### src/rtl/ntt_pkg.sv
// Shared constants for the NTT address path: conf command codes, the
// done_flag codes the address FSM reports per pass, and default pass lengths.
package ntt_pkg;

    localparam int CNT_W = 10;

    localparam logic [3:0] CONF_IDLE         = 4'd0;
    localparam logic [3:0] CONF_R2_NTT       = 4'd1;
    localparam logic [3:0] CONF_R4_NTT       = 4'd2;
    localparam logic [3:0] CONF_DONE_R2_NTT  = 4'd3;
    localparam logic [3:0] CONF_DONE_R4_NTT  = 4'd4;
    localparam logic [3:0] CONF_R4_INTT      = 4'd5;
    localparam logic [3:0] CONF_R2_INTT      = 4'd6;
    localparam logic [3:0] CONF_DONE_R2_INTT = 4'd7;
    localparam logic [3:0] CONF_DONE_R4_INTT = 4'd8;

    localparam logic [2:0] DF_R2_NTT  = 3'b001;
    localparam logic [2:0] DF_R4_NTT  = 3'b010;
    localparam logic [2:0] DF_R2_INTT = 3'b100;
    localparam logic [2:0] DF_R4_INTT = 3'b011;

    localparam int unsigned DEF_R2_CYCLES = 128;
    localparam int unsigned DEF_R4_CYCLES = 512;
    localparam int unsigned DEF_DRAIN_R2  = 8;
    localparam int unsigned DEF_DRAIN_R4  = 14;

    typedef enum logic [2:0] {
        S_IDLE,
        S_P1,
        S_P1_DRAIN,
        S_P2,
        S_P2_DRAIN
    } seq_state_t;

    // Counter preload for a phase of 'len' cycles (counts len-1 down to 0).
    function automatic logic [CNT_W-1:0] lenToLoad(input int unsigned len);
        return CNT_W'(len - 32'd1);
    endfunction

endpackage

### src/rtl/phase_counter.sv
// Loadable down-counter that times each sequencer phase; o_tc marks the
// last cycle of the phase.
module phase_counter
    import ntt_pkg::*;
(
    input  logic             i_clk,
    input  logic             i_rst_n,
    input  logic             i_load,
    input  logic [CNT_W-1:0] i_load_val,
    output logic             o_tc
);

    logic [CNT_W-1:0] r_count;

    // Load on a phase change, otherwise count down and rest at zero.
    always_ff @(posedge i_clk or negedge i_rst_n) begin
        if (!i_rst_n) begin
            r_count <= '0;
        end else if (i_load) begin
            r_count <= i_load_val;
        end else if (r_count != '0) begin
            r_count <= r_count - 1'b1;
        end
    end

    assign o_tc = (r_count == '0);

endmodule

### src/rtl/ntt_conf_sequencer.sv
// Drives the address FSM's conf bus through the two-pass NTT/INTT schedule,
// holds DONE codes while the write pipeline drains, and checks done_flag at
// the end of each pass.
module ntt_conf_sequencer
    import ntt_pkg::*;
#(
    parameter int unsigned R2_CYCLES = DEF_R2_CYCLES,
    parameter int unsigned R4_CYCLES = DEF_R4_CYCLES,
    parameter int unsigned DRAIN_R2  = DEF_DRAIN_R2,
    parameter int unsigned DRAIN_R4  = DEF_DRAIN_R4
) (
    input  logic       i_clk,
    input  logic       i_rst_n,
    input  logic       i_start,
    input  logic       i_mode,
    input  logic [2:0] i_done_flag,
    output logic [3:0] o_conf,
    output logic       o_busy,
    output logic       o_done,
    output logic       o_err
);

    seq_state_t       r_state;
    logic             r_mode;
    logic             r_first;
    logic [3:0]       r_conf;
    logic             r_busy;
    logic             r_done;
    logic             r_err;

    seq_state_t       w_nextState;
    logic             w_accept;
    logic             w_nextMode;
    logic [3:0]       w_nextConf;
    logic [CNT_W-1:0] w_loadVal;
    logic             w_load;
    logic             w_tc;
    logic             w_checkCycle;
    logic [2:0]       w_expFlag;

    phase_counter u_phase_counter (
        .i_clk      (i_clk),
        .i_rst_n    (i_rst_n),
        .i_load     (w_load),
        .i_load_val (w_loadVal),
        .o_tc       (w_tc)
    );

    // Next-state selection plus the conf code and length of the phase being entered.
    always_comb begin
        w_accept    = (r_state == S_IDLE) && i_start;
        w_nextState = r_state;
        case (r_state)
            S_IDLE:     if (i_start) w_nextState = S_P1;
            S_P1:       if (w_tc)    w_nextState = S_P1_DRAIN;
            S_P1_DRAIN: if (w_tc)    w_nextState = S_P2;
            S_P2:       if (w_tc)    w_nextState = S_P2_DRAIN;
            S_P2_DRAIN: if (w_tc)    w_nextState = S_IDLE;
            default:                 w_nextState = S_IDLE;
        endcase

        w_nextMode = w_accept ? i_mode : r_mode;
        w_load     = (w_nextState != r_state);

        w_nextConf = CONF_IDLE;
        w_loadVal  = '0;
        case (w_nextState)
            S_P1: begin
                w_nextConf = w_nextMode ? CONF_R2_INTT : CONF_R4_NTT;
                w_loadVal  = w_nextMode ? lenToLoad(R2_CYCLES) : lenToLoad(R4_CYCLES);
            end
            S_P1_DRAIN: begin
                w_nextConf = w_nextMode ? CONF_DONE_R2_INTT : CONF_DONE_R4_NTT;
                w_loadVal  = w_nextMode ? lenToLoad(DRAIN_R2) : lenToLoad(DRAIN_R4);
            end
            S_P2: begin
                w_nextConf = w_nextMode ? CONF_R4_INTT : CONF_R2_NTT;
                w_loadVal  = w_nextMode ? lenToLoad(R4_CYCLES) : lenToLoad(R2_CYCLES);
            end
            S_P2_DRAIN: begin
                w_nextConf = w_nextMode ? CONF_DONE_R4_INTT : CONF_DONE_R2_NTT;
                w_loadVal  = w_nextMode ? lenToLoad(DRAIN_R4) : lenToLoad(DRAIN_R2);
            end
            default: begin
                w_nextConf = CONF_IDLE;
                w_loadVal  = '0;
            end
        endcase

        // The address FSM lags conf by one register, so its final compute
        // cycle lands in the first cycle of each drain phase.
        w_checkCycle = r_first && ((r_state == S_P1_DRAIN) || (r_state == S_P2_DRAIN));
        if (r_state == S_P1_DRAIN) begin
            w_expFlag = r_mode ? DF_R2_INTT : DF_R4_NTT;
        end else begin
            w_expFlag = r_mode ? DF_R4_INTT : DF_R2_NTT;
        end
    end

    // Sequencer state and registered host/address-FSM outputs.
    always_ff @(posedge i_clk or negedge i_rst_n) begin
        if (!i_rst_n) begin
            r_state <= S_IDLE;
            r_mode  <= 1'b0;
            r_first <= 1'b0;
            r_conf  <= CONF_IDLE;
            r_busy  <= 1'b0;
            r_done  <= 1'b0;
            r_err   <= 1'b0;
        end else begin
            r_state <= w_nextState;
            r_mode  <= w_nextMode;
            r_first <= w_load;
            r_conf  <= w_nextConf;
            r_busy  <= (w_nextState != S_IDLE);
            r_done  <= (r_state == S_P2_DRAIN) && (w_nextState == S_IDLE);
            if (w_accept) begin
                r_err <= 1'b0;
            end else if (w_checkCycle && (i_done_flag != w_expFlag)) begin
                r_err <= 1'b1;
            end
        end
    end

    assign o_conf = r_conf;
    assign o_busy = r_busy;
    assign o_done = r_done;
    assign o_err  = r_err;

endmodule
### config.mk
export PLATFORM = ihp-sg13g2
export DESIGN_NAME = ntt_conf_sequencer
export DESIGN_NICKNAME = d
export VERILOG_FILES = /design/src/rtl/ntt_pkg.sv /design/src/rtl/phase_counter.sv /design/src/rtl/ntt_conf_sequencer.sv
export SDC_FILE = /design/constraint.sdc
export NUM_CORES = 1
export LEC_CHECK = 0
export BUFFER_PORTS_ARGS = -buffer_cell sg13g2_buf_2
export CAP_MARGIN = 10
export CORE_MARGIN = 20
export CORE_UTILIZATION = 55
export CTS_BUF_LIST = sg13g2_buf_4
export DETAILED_ROUTE_END_ITERATION = 10
export PLACE_DENSITY = 0.76
export SYNTH_ARGS = -nofsm -noshare
export SYNTH_HDL_FRONTEND = slang
export SYNTH_SLANG_ARGS = --single-unit
### constraint.sdc
create_clock -name i_clk -period 1.6 [get_ports i_clk]
set_clock_uncertainty 0.05 [all_clocks]
set_input_delay 0.16 -clock i_clk [delete_from_list [all_inputs] [get_ports i_clk]]
set_output_delay 0.16 -clock i_clk [all_outputs]
set_load 0.02 [all_outputs]
# Word-level counts from Yosys, hierarchy flattened
# Index checks and enable logic that the tools add are counted.
[word_totals] reg_bits=22 in_bits=7
[classes] n_addsub=1 eq_ne=10 muxes=24 reduce_logical=12
[ops] cell="one-hot mux 9 bit (4 select lines)" count=1
[ops] cell="two-way mux 3 bit" count=9
[ops] cell="two-way mux 10 bit" count=2
[ops] cell="two-way mux 9 bit" count=2
[ops] cell="one-hot mux 4 bit (4 select lines)" count=1
[ops] cell="one-hot mux 3 bit (5 select lines)" count=1
[ops] cell="== test 3 x 2 -> 1 bit, second input constant" count=4
[ops] cell="two-way mux 4 bit" count=3
[ops] cell="zero test 10 bit" count=1
[ops] cell="nonzero test 10 bit" count=1
[ops] cell="subtractor 10 x 1 -> 10 bit, second input constant" count=1
[ops] cell="== test 3 x 1 -> 1 bit, second input constant" count=2
[ops] cell="== test 3 bit, second input constant" count=2
[ops] cell="zero test 3 bit" count=2
[ops] cell="inequality test 3 bit" count=2
[ops] cell="logical AND 1 bit" count=4
[ops] cell="two-way mux 2 bit" count=2
[ops] cell="nonzero test 2 bit" count=2
[ops] cell="two-way mux 1 bit" count=3
[ops] cell="nonzero test 3 bit" count=1
[ops] cell="logical OR 1 bit" count=1

# Longest topological paths before layout
# Gate-level depths: netlist of the first run.
[depth] depth_word=6 depth_mapped=6 depth_no_buf=5

# Modules after synthesis
# A second synthesis of the first run with hierarchy kept.
[hier_totals] cells_unflattened=141 hier_area_um2=2296.8
[modules_own_cells] module="ntt_conf_sequencer" instances=1 cells_per_inst=81 area_each_um2=1271.9 seq_area_each_um2=587.9
[modules_own_cells] module="phase_counter" instances=1 cells_per_inst=60 area_each_um2=1025.0 seq_area_each_um2=489.9

# Worst setup path after synthesis of the first run
# No wires, ideal clock.
[synth_timing] path_type="reg-to-reg" from="reg u_phase_counter.r_count[0]" to="reg r_conf[0], in the netlist o_conf[0]" arrival_ns=0.977 t_required_ns=1.430 setup_slack_ns=0.453 stages_incl_launch_ff=7 period_less_slack_ns=1.147 cell_sequence="dfrbpq_1 or4_1 buf_4 nor3_2 nand4_1 a21o_1 nand3b_1"
[synth_between] elab_chain_len=5 word_cells_on_any_way=11 cone_classes="eq/ne (4); mux (6); reduce/logical (1)"
[synth_lines] element="start, declared" line="phase_counter.sv:13" rtl="logic [CNT_W-1:0] r_count;"
[synth_lines] element="start signal, assigned" line="phase_counter.sv:20" rtl="r_count <= i_load_val;"
[synth_lines] element="start signal, assigned" line="phase_counter.sv:22" rtl="r_count <= r_count - 1'b1;"
[synth_lines] element="zero test 10 bit *" line="phase_counter.sv:26" rtl="assign o_tc = (r_count == '0);"
[synth_lines] element="two-way mux 3 bit (on tied branches)"
[synth_lines] element="one-hot mux 3 bit (5 select lines) *" line="ntt_conf_sequencer.sv:53" rtl="case (r_state)"
[synth_lines] element="== test 3 bit, or another cell as far along" line="ntt_conf_sequencer.sv:67" rtl="case (w_nextState)"
[synth_lines] element="one-hot mux 4 bit (4 select lines) *" line="ntt_conf_sequencer.sv:67"
[synth_lines] element="net w_nextConf[0]" line="ntt_conf_sequencer.sv:34" rtl="logic [3:0] w_nextConf;"
[synth_lines] element="end signal, assigned" line="ntt_conf_sequencer.sv:114" rtl="r_conf <= w_nextConf;"
[synth_lines] element="end, declared" line="ntt_conf_sequencer.sv:26" rtl="logic [3:0] r_conf;"
# Mark *: on every way through the listed nets, which the timed path passes. The rest lies on a longest branch.
# A chain may end at the register's enable or synchronous reset.

# Final worst setup path of the first run
[layout_timing] from="reg u_phase_counter.r_count[0]" to="reg r_conf[1], in the netlist o_conf[1]"
# Same word-level chain as after synthesis.

==> parameters.txt, run 1 <==
Parameter                              Value

Finish
  Post-synthesis to final-layout area growth ... 8.78%
  Count of inserted antenna diode cells ... 0
  Fraction of layout cells with a size suffix above 1 ... between 10% and 20%
  Final cell utilization of the core ... 64.8%
  Total non-filler cell area in the finished layout ... 0.00254 sq mm
  Final Net Count ... 181

STA
  Slew Limit Fails ... 0
  Period minus WS final ... 1.31 ns
  Hold Vio Cnt, Final ... 0
  # setup viols final ... 0
  Period utilization ... 82.0%
  Achievable Freq ... 763 MHz
  Worst hold slack after final layout ... 0.154 ns
  Setup Total Neg Slack ... 0 ns
  Max-fanout violation count ... 0
  Actual slew at the worst max-slew pin ... slightly below 0.3 ns
  Max-slew headroom ... 88.2%
  Unrepaired setup endpoints after global routing ... no

Setup path
  Stage delay of the slowest cell on the critical path ... 0.31 ns
  Worst path slowest cell ... or4_1
  Critical-path maximum fanout ... 6
  Type of origin of the critical path ... register
  CP Data Arrival Time ... between 1 and 1.5 ns
  Kind of critical path ... register to register
  Required time of the critical path ... 1.61 ns
  Cells along the critical path ... or4_1 > nor4_1 > nor3_1 > a22oi_1 > nand2_1
  Nature of the critical path endpoint ... register

Yosys
  Cell variety after synth ... 31
  Number of nets produced by synthesis ... 158
  Syn Std Cell Area ... 0.00234 sq mm
  Leading register cell type out of synthesis ... dfrbpq_1
  Syn_area_per_cell ... 15.5 sq um
  Synthesized netlist cell count ... 151
  Yosys warning total ... 1
  Count of state elements after synthesis ... 22
  Share of synthesized area occupied by flip-flops and latches ... between 40% and 50%

Floorplanning
  Area of the core ... just under 0.004 sq mm
  Die H ... 105 um
  Initial standard-cell utilization of the core ... 59.6%
  Number of core rows ... 16
  Die boundary width ... 105 um
  Number of well-tap cells placed ... 0
  Area enclosed by the die boundary ... 0.0111 sq mm
  Boundary Pins ... 14

Clock tree
  CTS tree ... done
  # clock sinks ... 22
  Maximum clock path buffer count ... 2
  Hold-fix buffers at CTS ... 0
  Clock Latency Late Sink ... 0.19 ns
  Number of post-CTS setup repair buffers ... 0
  CTS Root Buffer Type ... buf_4
  Number of CTS-inserted buffers ... 5
  Maximum level of the CTS H-tree ... 2
  Number of gates given a new drive strength after cts ... 0
  Register clock-pin slew on the reported worst setup and hold paths ... around 0.040 ns

Run status
  Run status ... completed

Route
  Total DRC errors in the routed layout ... 0
  Number of DRC markers in iteration 0 ... 63
  Total Routed Length ... 4130 um
  Number of iterations in the first detailed-routing pass ... 4
  Number of vias per cell after detailed routing ... roughly 6.5
  Routed length per placed instance ... 23.7 um
  Total vias in the final route ... 1,134
  Post-DRT Antenna Nets ... 0

Global route
  Grt ovf ... 0
  Maximum number of pins on one net before global-route repair ... 9
  Number of antenna violations at the first check in global routing ... 0
  Via count of the first global-routing pass ... 1,125
  Global-route wire length before repair ... 6750 um
  Total global-route track usage ... 5.74%

Place
  Port Buf Inserts ... 13
  Sum of net half-perimeters after detailed placement ... 3270 um
  Instance area after placement ... 0.00246 sq mm
  Routability congestion estimate from global placement ... 0.505

Pwr
  Worst vdd ir ... 5.09 mV
  Design Power ... roughly 1.5 mW
  Power per cell area ... between 600 and 700 mW/mm^2
  Leakage power figure ... 96.1 nW

Job
  Count of max-cap constraint violations ... 0

Worst hold path
  Hold/Removal Path Class ... primary input to async pin
## routing by layer
layer	GRT usage [%]	vias to the layer above	wire [um]
Metal5	0	-	0
Metal4	0	0	178
Metal3	9.06	34	1850
Metal2	14.6	498	2100
Metal1	-	602	-
## synthesized netlist by cell type, types with 4 or more instances
master / n / share of area (%)
and2_1: 5 / 1.9
a21oi_1: 11 / 4.3
dfrbpq_1: 22 / 46
nor4_1: 5 / 2.3
a22oi_1: 5 / 2.3
xnor2_1: 4 / 2.5
nor2_1: 13 / 4.0
inv_1: 7 / 1.6
nor3_1: 7 / 2.7
nand2_1: 11 / 3.4
nor2b_1: 5 / 1.9
a21o_1: 4 / 2.2
nand3_1: 8 / 3.1
nand3b_1: 4 / 2.2
o21ai_1: 15 / 5.8
## cell type report
type	count	area [sq um]
Clock buffer	5	72.6
Multi-Input combinational cell	115	1150
Fill cell	218	1380
Inverter	8	45.4
Timing Repair Buffer	22	183
Clock inverter	2	10.9
Sequential cell	22	1080
## per-stage QoR
stage	cells	worst slack, ns
6_report	174	0.289
5_1_grt	174	0.175
4_1_cts	174	0.309
3_5_place_dp	167	0.318
3_3_place_gp	167	0.329
2_1_floorplan	151	0.453
## cell families (layout without fill, tap and decap cells)
group           after synthesis  after routing  share of synthesized area [%]
simple gates                 72             72                           29.5
buf+inv                      14             37                           4.58
mux                           1              1                          0.777
flops                        22             22                           46.2
compound gates               36             36                           15.2
xor+xnor                      6              6                           3.73
## worst max-delay path, delay by kind of cell, from the launching register on
| family | cells | cell delay, ns |
|---|---|---|
| simple gates | 4 | 0.81 |
| compound gates | 1 | 0.09 |
| flops | 1 | 0.24 |
## final timing paths
path	cells past startpoint	startpoint	slack, ns	endpoint
max	5	u_phase_counter.r_count[0]	0.29	o_conf[1]
min	1	i_rst_n	0.15	u_phase_counter.r_count[7]
max reg2reg	5	u_phase_counter.r_count[0]	0.29	o_conf[1]
min reg2reg	2	o_err	0.25	o_err
max in group asynchronous	2	i_rst_n	1.05	r_state[0]
min in group i_clk	3	i_start	0.24	o_err
## layout by cell type, fill, tap and decap left out, drive strengths merged, types with 6 or more instances in the layout
master	synthesis	final
buf	6	27
dfrbpq	22	22
o21ai	15	15
nor2	13	13
nand2	11	11
a21oi	11	11
inv	8	10
nand3	8	8
nor3	8	8
nor4	6	6
## flip-flops by register name, indices dropped and copies added (netlist names)
register,cells
o_conf,4
o_done,1
r_mode,1
o_err,1
r_state,3
o_busy,1
u_phase_counter.r_count,10
r_first,1
## power by group
part           total (mW)  switching [mW]  internal [mW]
combinational       0.319           0.164          0.155
clock               0.233           0.115          0.119
sequential          0.988          0.0837          0.904
Note: power is estimated with default switching activity, not from simulation.
==> run 2: changes to the inputs <==
--- a/config.mk
+++ b/config.mk
@@ -8,10 +8,10 @@
 export BUFFER_PORTS_ARGS = -buffer_cell sg13g2_buf_2
 export CAP_MARGIN = 10
 export CORE_MARGIN = 20
-export CORE_UTILIZATION = 55
+export CORE_UTILIZATION = 54
 export CTS_BUF_LIST = sg13g2_buf_4
 export DETAILED_ROUTE_END_ITERATION = 10
-export PLACE_DENSITY = 0.76
+export PLACE_DENSITY = 0.78
 export SYNTH_ARGS = -nofsm -noshare
 export SYNTH_HDL_FRONTEND = slang
 export SYNTH_SLANG_ARGS = --single-unit
==> constraint.sdc (replaced) <==
create_clock -name i_clk -period 1.1 [get_ports i_clk]
set_clock_uncertainty 0.05 [all_clocks]
set_input_delay 0.11 -clock i_clk [delete_from_list [all_inputs] [get_ports i_clk]]
set_output_delay 0.11 -clock i_clk [all_outputs]
set_load 0.02 [all_outputs]
==> run 2 against run 1 <==
Against the previous run: the run now ends with setup timing unresolved; register-to-register slack got worse by 0.42 ns; global-route usage rose by 1.0 points; fmax increased by 6.7%; sequential share of layout area decreased by 6.1 points; power is 61% higher; clock power is 51% higher; largest cell class unchanged; first-iteration DRC count rose by 130%; count of clock-buffer cells in the layout unchanged; die area grew 1.1%; worst setup slack worse by 0.42 ns.
==> parameters.txt, run 2 (synthesized netlist as in run 1, its figures left out) <==
Parameter                              Value

Run status
  Run status ... finished with violations
  Violations in the final reports ... setup timing

Setup path
  CP Data Arrival Time ... 1.25 ns (-0.07 ns)
  Nature of the critical path endpoint ... register
  Required time of the critical path ... 1.12 ns (-0.49 ns)
  Critical-path maximum fanout ... 3 (-3)
  Kind of critical path ... register to register
  Type of origin of the critical path ... register

STA
  Unrepaired setup endpoints after global routing ... yes
  Period minus WS final ... 1.23 ns (-0.0827 ns)
  Max-slew headroom ... 88.7% (+0.52 points)
  Setup Total Neg Slack ... -0.435 ns (-0.435 ns)
  Achievable Freq ... 814 MHz (+6.7%)
  Period utilization ... 112% (+30 points)
  Max-fanout violation count ... 0 (unchanged)
  Slew Limit Fails ... 0 (unchanged)
  Actual slew at the worst max-slew pin ... 0.284 ns (-0.0130 ns)
  Hold Vio Cnt, Final ... 0 (unchanged)
  # setup viols final ... 12 (+12)
  Worst setup margin ... -0.129 ns (-0.417 ns)

Route
  Post-DRT Antenna Nets ... 0 (unchanged)
  Number of DRC markers in iteration 0 ... 144 (+130%)
  Routed length per placed instance ... 24.6 um (+3.8%)
  Number of iterations in the first detailed-routing pass ... 4 (unchanged)
  Total DRC errors in the routed layout ... 0 (unchanged)
  Total Routed Length ... 5340 um (+29%)
  Number of vias per cell after detailed routing ... 6.61 (+1.5%)
  Detailed-routed wire length on Metal4 ... 507 um (+180%)
  Metal2 layer wirelength in the final routing ... 2660 um (+26%)
  Metal3 Wirelength ... 2170 um (+18%)
  Total vias in the final route ... 1,435 (+27%)

Global route
  Grt ovf ... 0 (unchanged)
  Global-route wire length before repair ... 8030 um (+19%)
  Number of antenna violations at the first check in global routing ... 0 (unchanged)
  Total global-route track usage ... 6.75% (+1.0 points)
  Via count of the first global-routing pass ... 1,283 (+14%)
  Maximum number of pins on one net before global-route repair ... 9 (unchanged)

Finish
  Number of flip-flops in the largest register ... 10 (unchanged)
  Total non-filler cell area in the finished layout ... 0.00299 sq mm (+18%)
  Fill cell total of the finished layout ... 174 (-20%)
  Count of inserted antenna diode cells ... 0 (unchanged)
  Final Net Count ... 224 (+24%)
  Commonest non-fill, non-tap cells in the layout ... 38 x buf_1, 23 x buf_2, 17 x dfrbpq_1, 15 x o21ai_1
  Largest Register ... u_phase_counter.r_count
  Post-synthesis to final-layout area growth ... 28.1%
  Fraction of layout cells with a size suffix above 1 ... 25.3% (+12 points)
  Most frequent standard cell in the layout excluding fill and tap cells ... buf_1

Place
  Routability congestion estimate from global placement ... 0.468 (-7.3%)
  Port Buf Inserts ... 13 (unchanged)
  Instance area after placement ... 0.00269 sq mm (+9.5%)
  Sum of net half-perimeters after detailed placement ... 3720 um (+14%)
  Setup slack after placement ... -0.0777 ns (-0.396 ns)

Pwr
  Leakage power figure ... 78.2 nW (-19%)
  Relative contribution of the clock network to total power ... 14.2% (-0.9 points)
  Internal power consumption ... 1.84 mW (+56%)
  Logic pwr share ... 28.6% (+7.9 points)
  Design Power ... 2.48 mW (+61%)
  Switching share of power ... 25.7% (+2.2 points)
  Share of power burned in registers ... 57.2% (-6.9 points)
  Switching component of the power ... 637 uW (+76%)
  Worst vdd ir ... 6.51 mV (+28%)
  Power per cell area ... 829 mW/mm^2 (+37%)

Job
  Count of max-cap constraint violations ... 0 (unchanged)

Floorplanning
  Area of the core ... 0.00395 sq mm (+0.74%)
  Initial standard-cell utilization of the core ... 59.1% (-0.44 points)
  Area enclosed by the die boundary ... 0.0112 sq mm (+1.1%)
  Die boundary width ... 106 um (+0.57%)
  Number of core rows ... 16 (unchanged)
  Boundary Pins ... 14 (unchanged)
  Number of well-tap cells placed ... 0 (unchanged)
  Die H ... 106 um (+0.57%)

Clock tree
  # clock sinks ... 22 (unchanged)
  Register clock-pin slew on the reported worst setup and hold paths ... 0.05 ns (about the same)
  Maximum level of the CTS H-tree ... 2 (unchanged)
  CTS tree ... done
  Clock Latency Late Sink ... 0.20 ns (about the same)
  Maximum clock path buffer count ... 2 (unchanged)
  CTS Root Buffer Type ... buf_4
  Number of CTS-inserted buffers ... 5 (unchanged)

Worst hold path
  Hold/Removal Path Class ... primary input to async pin
run 2: cell count changes in the layout (fill, tap and decap cells not counted), sizes merged:
cell | previous run | this run
buf | 27 | 70
run 2: critical path, cell delays in order, from the launching register on:
cell,delay [ns]
dfrbpq_2,0.19
buf_2,0.08
nor4_2,0.19
buf_1,0.12
buf_1,0.07
nand4_1,0.14
xnor2_1,0.11
nand3_1,0.09
nand2_1,0.06
run 2: path summary, 6_finish.rpt:
check | from | end | slack [ns] | cells past startpoint
max | u_phase_counter.r_count[0] | o_conf[1] | -0.13 | 8
min | i_rst_n | r_first | 0.11 | 1
max reg2reg | u_phase_counter.r_count[0] | o_conf[1] | -0.13 | 8
min reg2reg | o_err | o_err | 0.27 | 2
max in group asynchronous | i_rst_n | o_busy | 0.60 | 2
min in group i_clk | i_mode | r_mode | 0.18 | 3
run 2: through the flow:
step	utilization [%]	cells	hold slack (ns)
after floorplan	-	151	0.157
after global placement	68.2	197	0.237
final	75.8	217	0.115
after detailed placement	68.2	197	0.255
after CTS	73.0	208	0.105
after global routing	75.8	217	0.105
run 2: repair_timing:
action                     in CTS  in global routing
setup endpoints to repair      15                 17
resized for setup              15                 15
setup buffers                   4                 10
hold buffers                    0                  0
pin swaps                      14                 10
run 2: layout make-up:
class,instances,area (sq um),share of cell area (%)
clock buffer,5,72.6,2.43
clock inverter,2,10.9,0.364
inverter,8,45.4,1.52
sequential,22,1090,36.3
multi-input combinational,115,1220,40.9
timing repair buffer,65,552,18.4
run 2: per-layer routing:
metal   track usage, %  part of all wire, %
Metal2            17.5                   50
Metal3            10.2                   41
Metal4           0.266                  9.5
Metal5               0                    0
run 2: power groups by stage:
stage	Sequential (mW)	Combinational [mW]	Clock [mW]
final	1.42	0.709	0.352
after global routing	1.44	0.781	0.393
after CTS	1.40	0.665	0.359
after detailed placement	1.42	0.585	0
after global placement	1.40	0.566	0
after floorplan	1.43	0.365	0
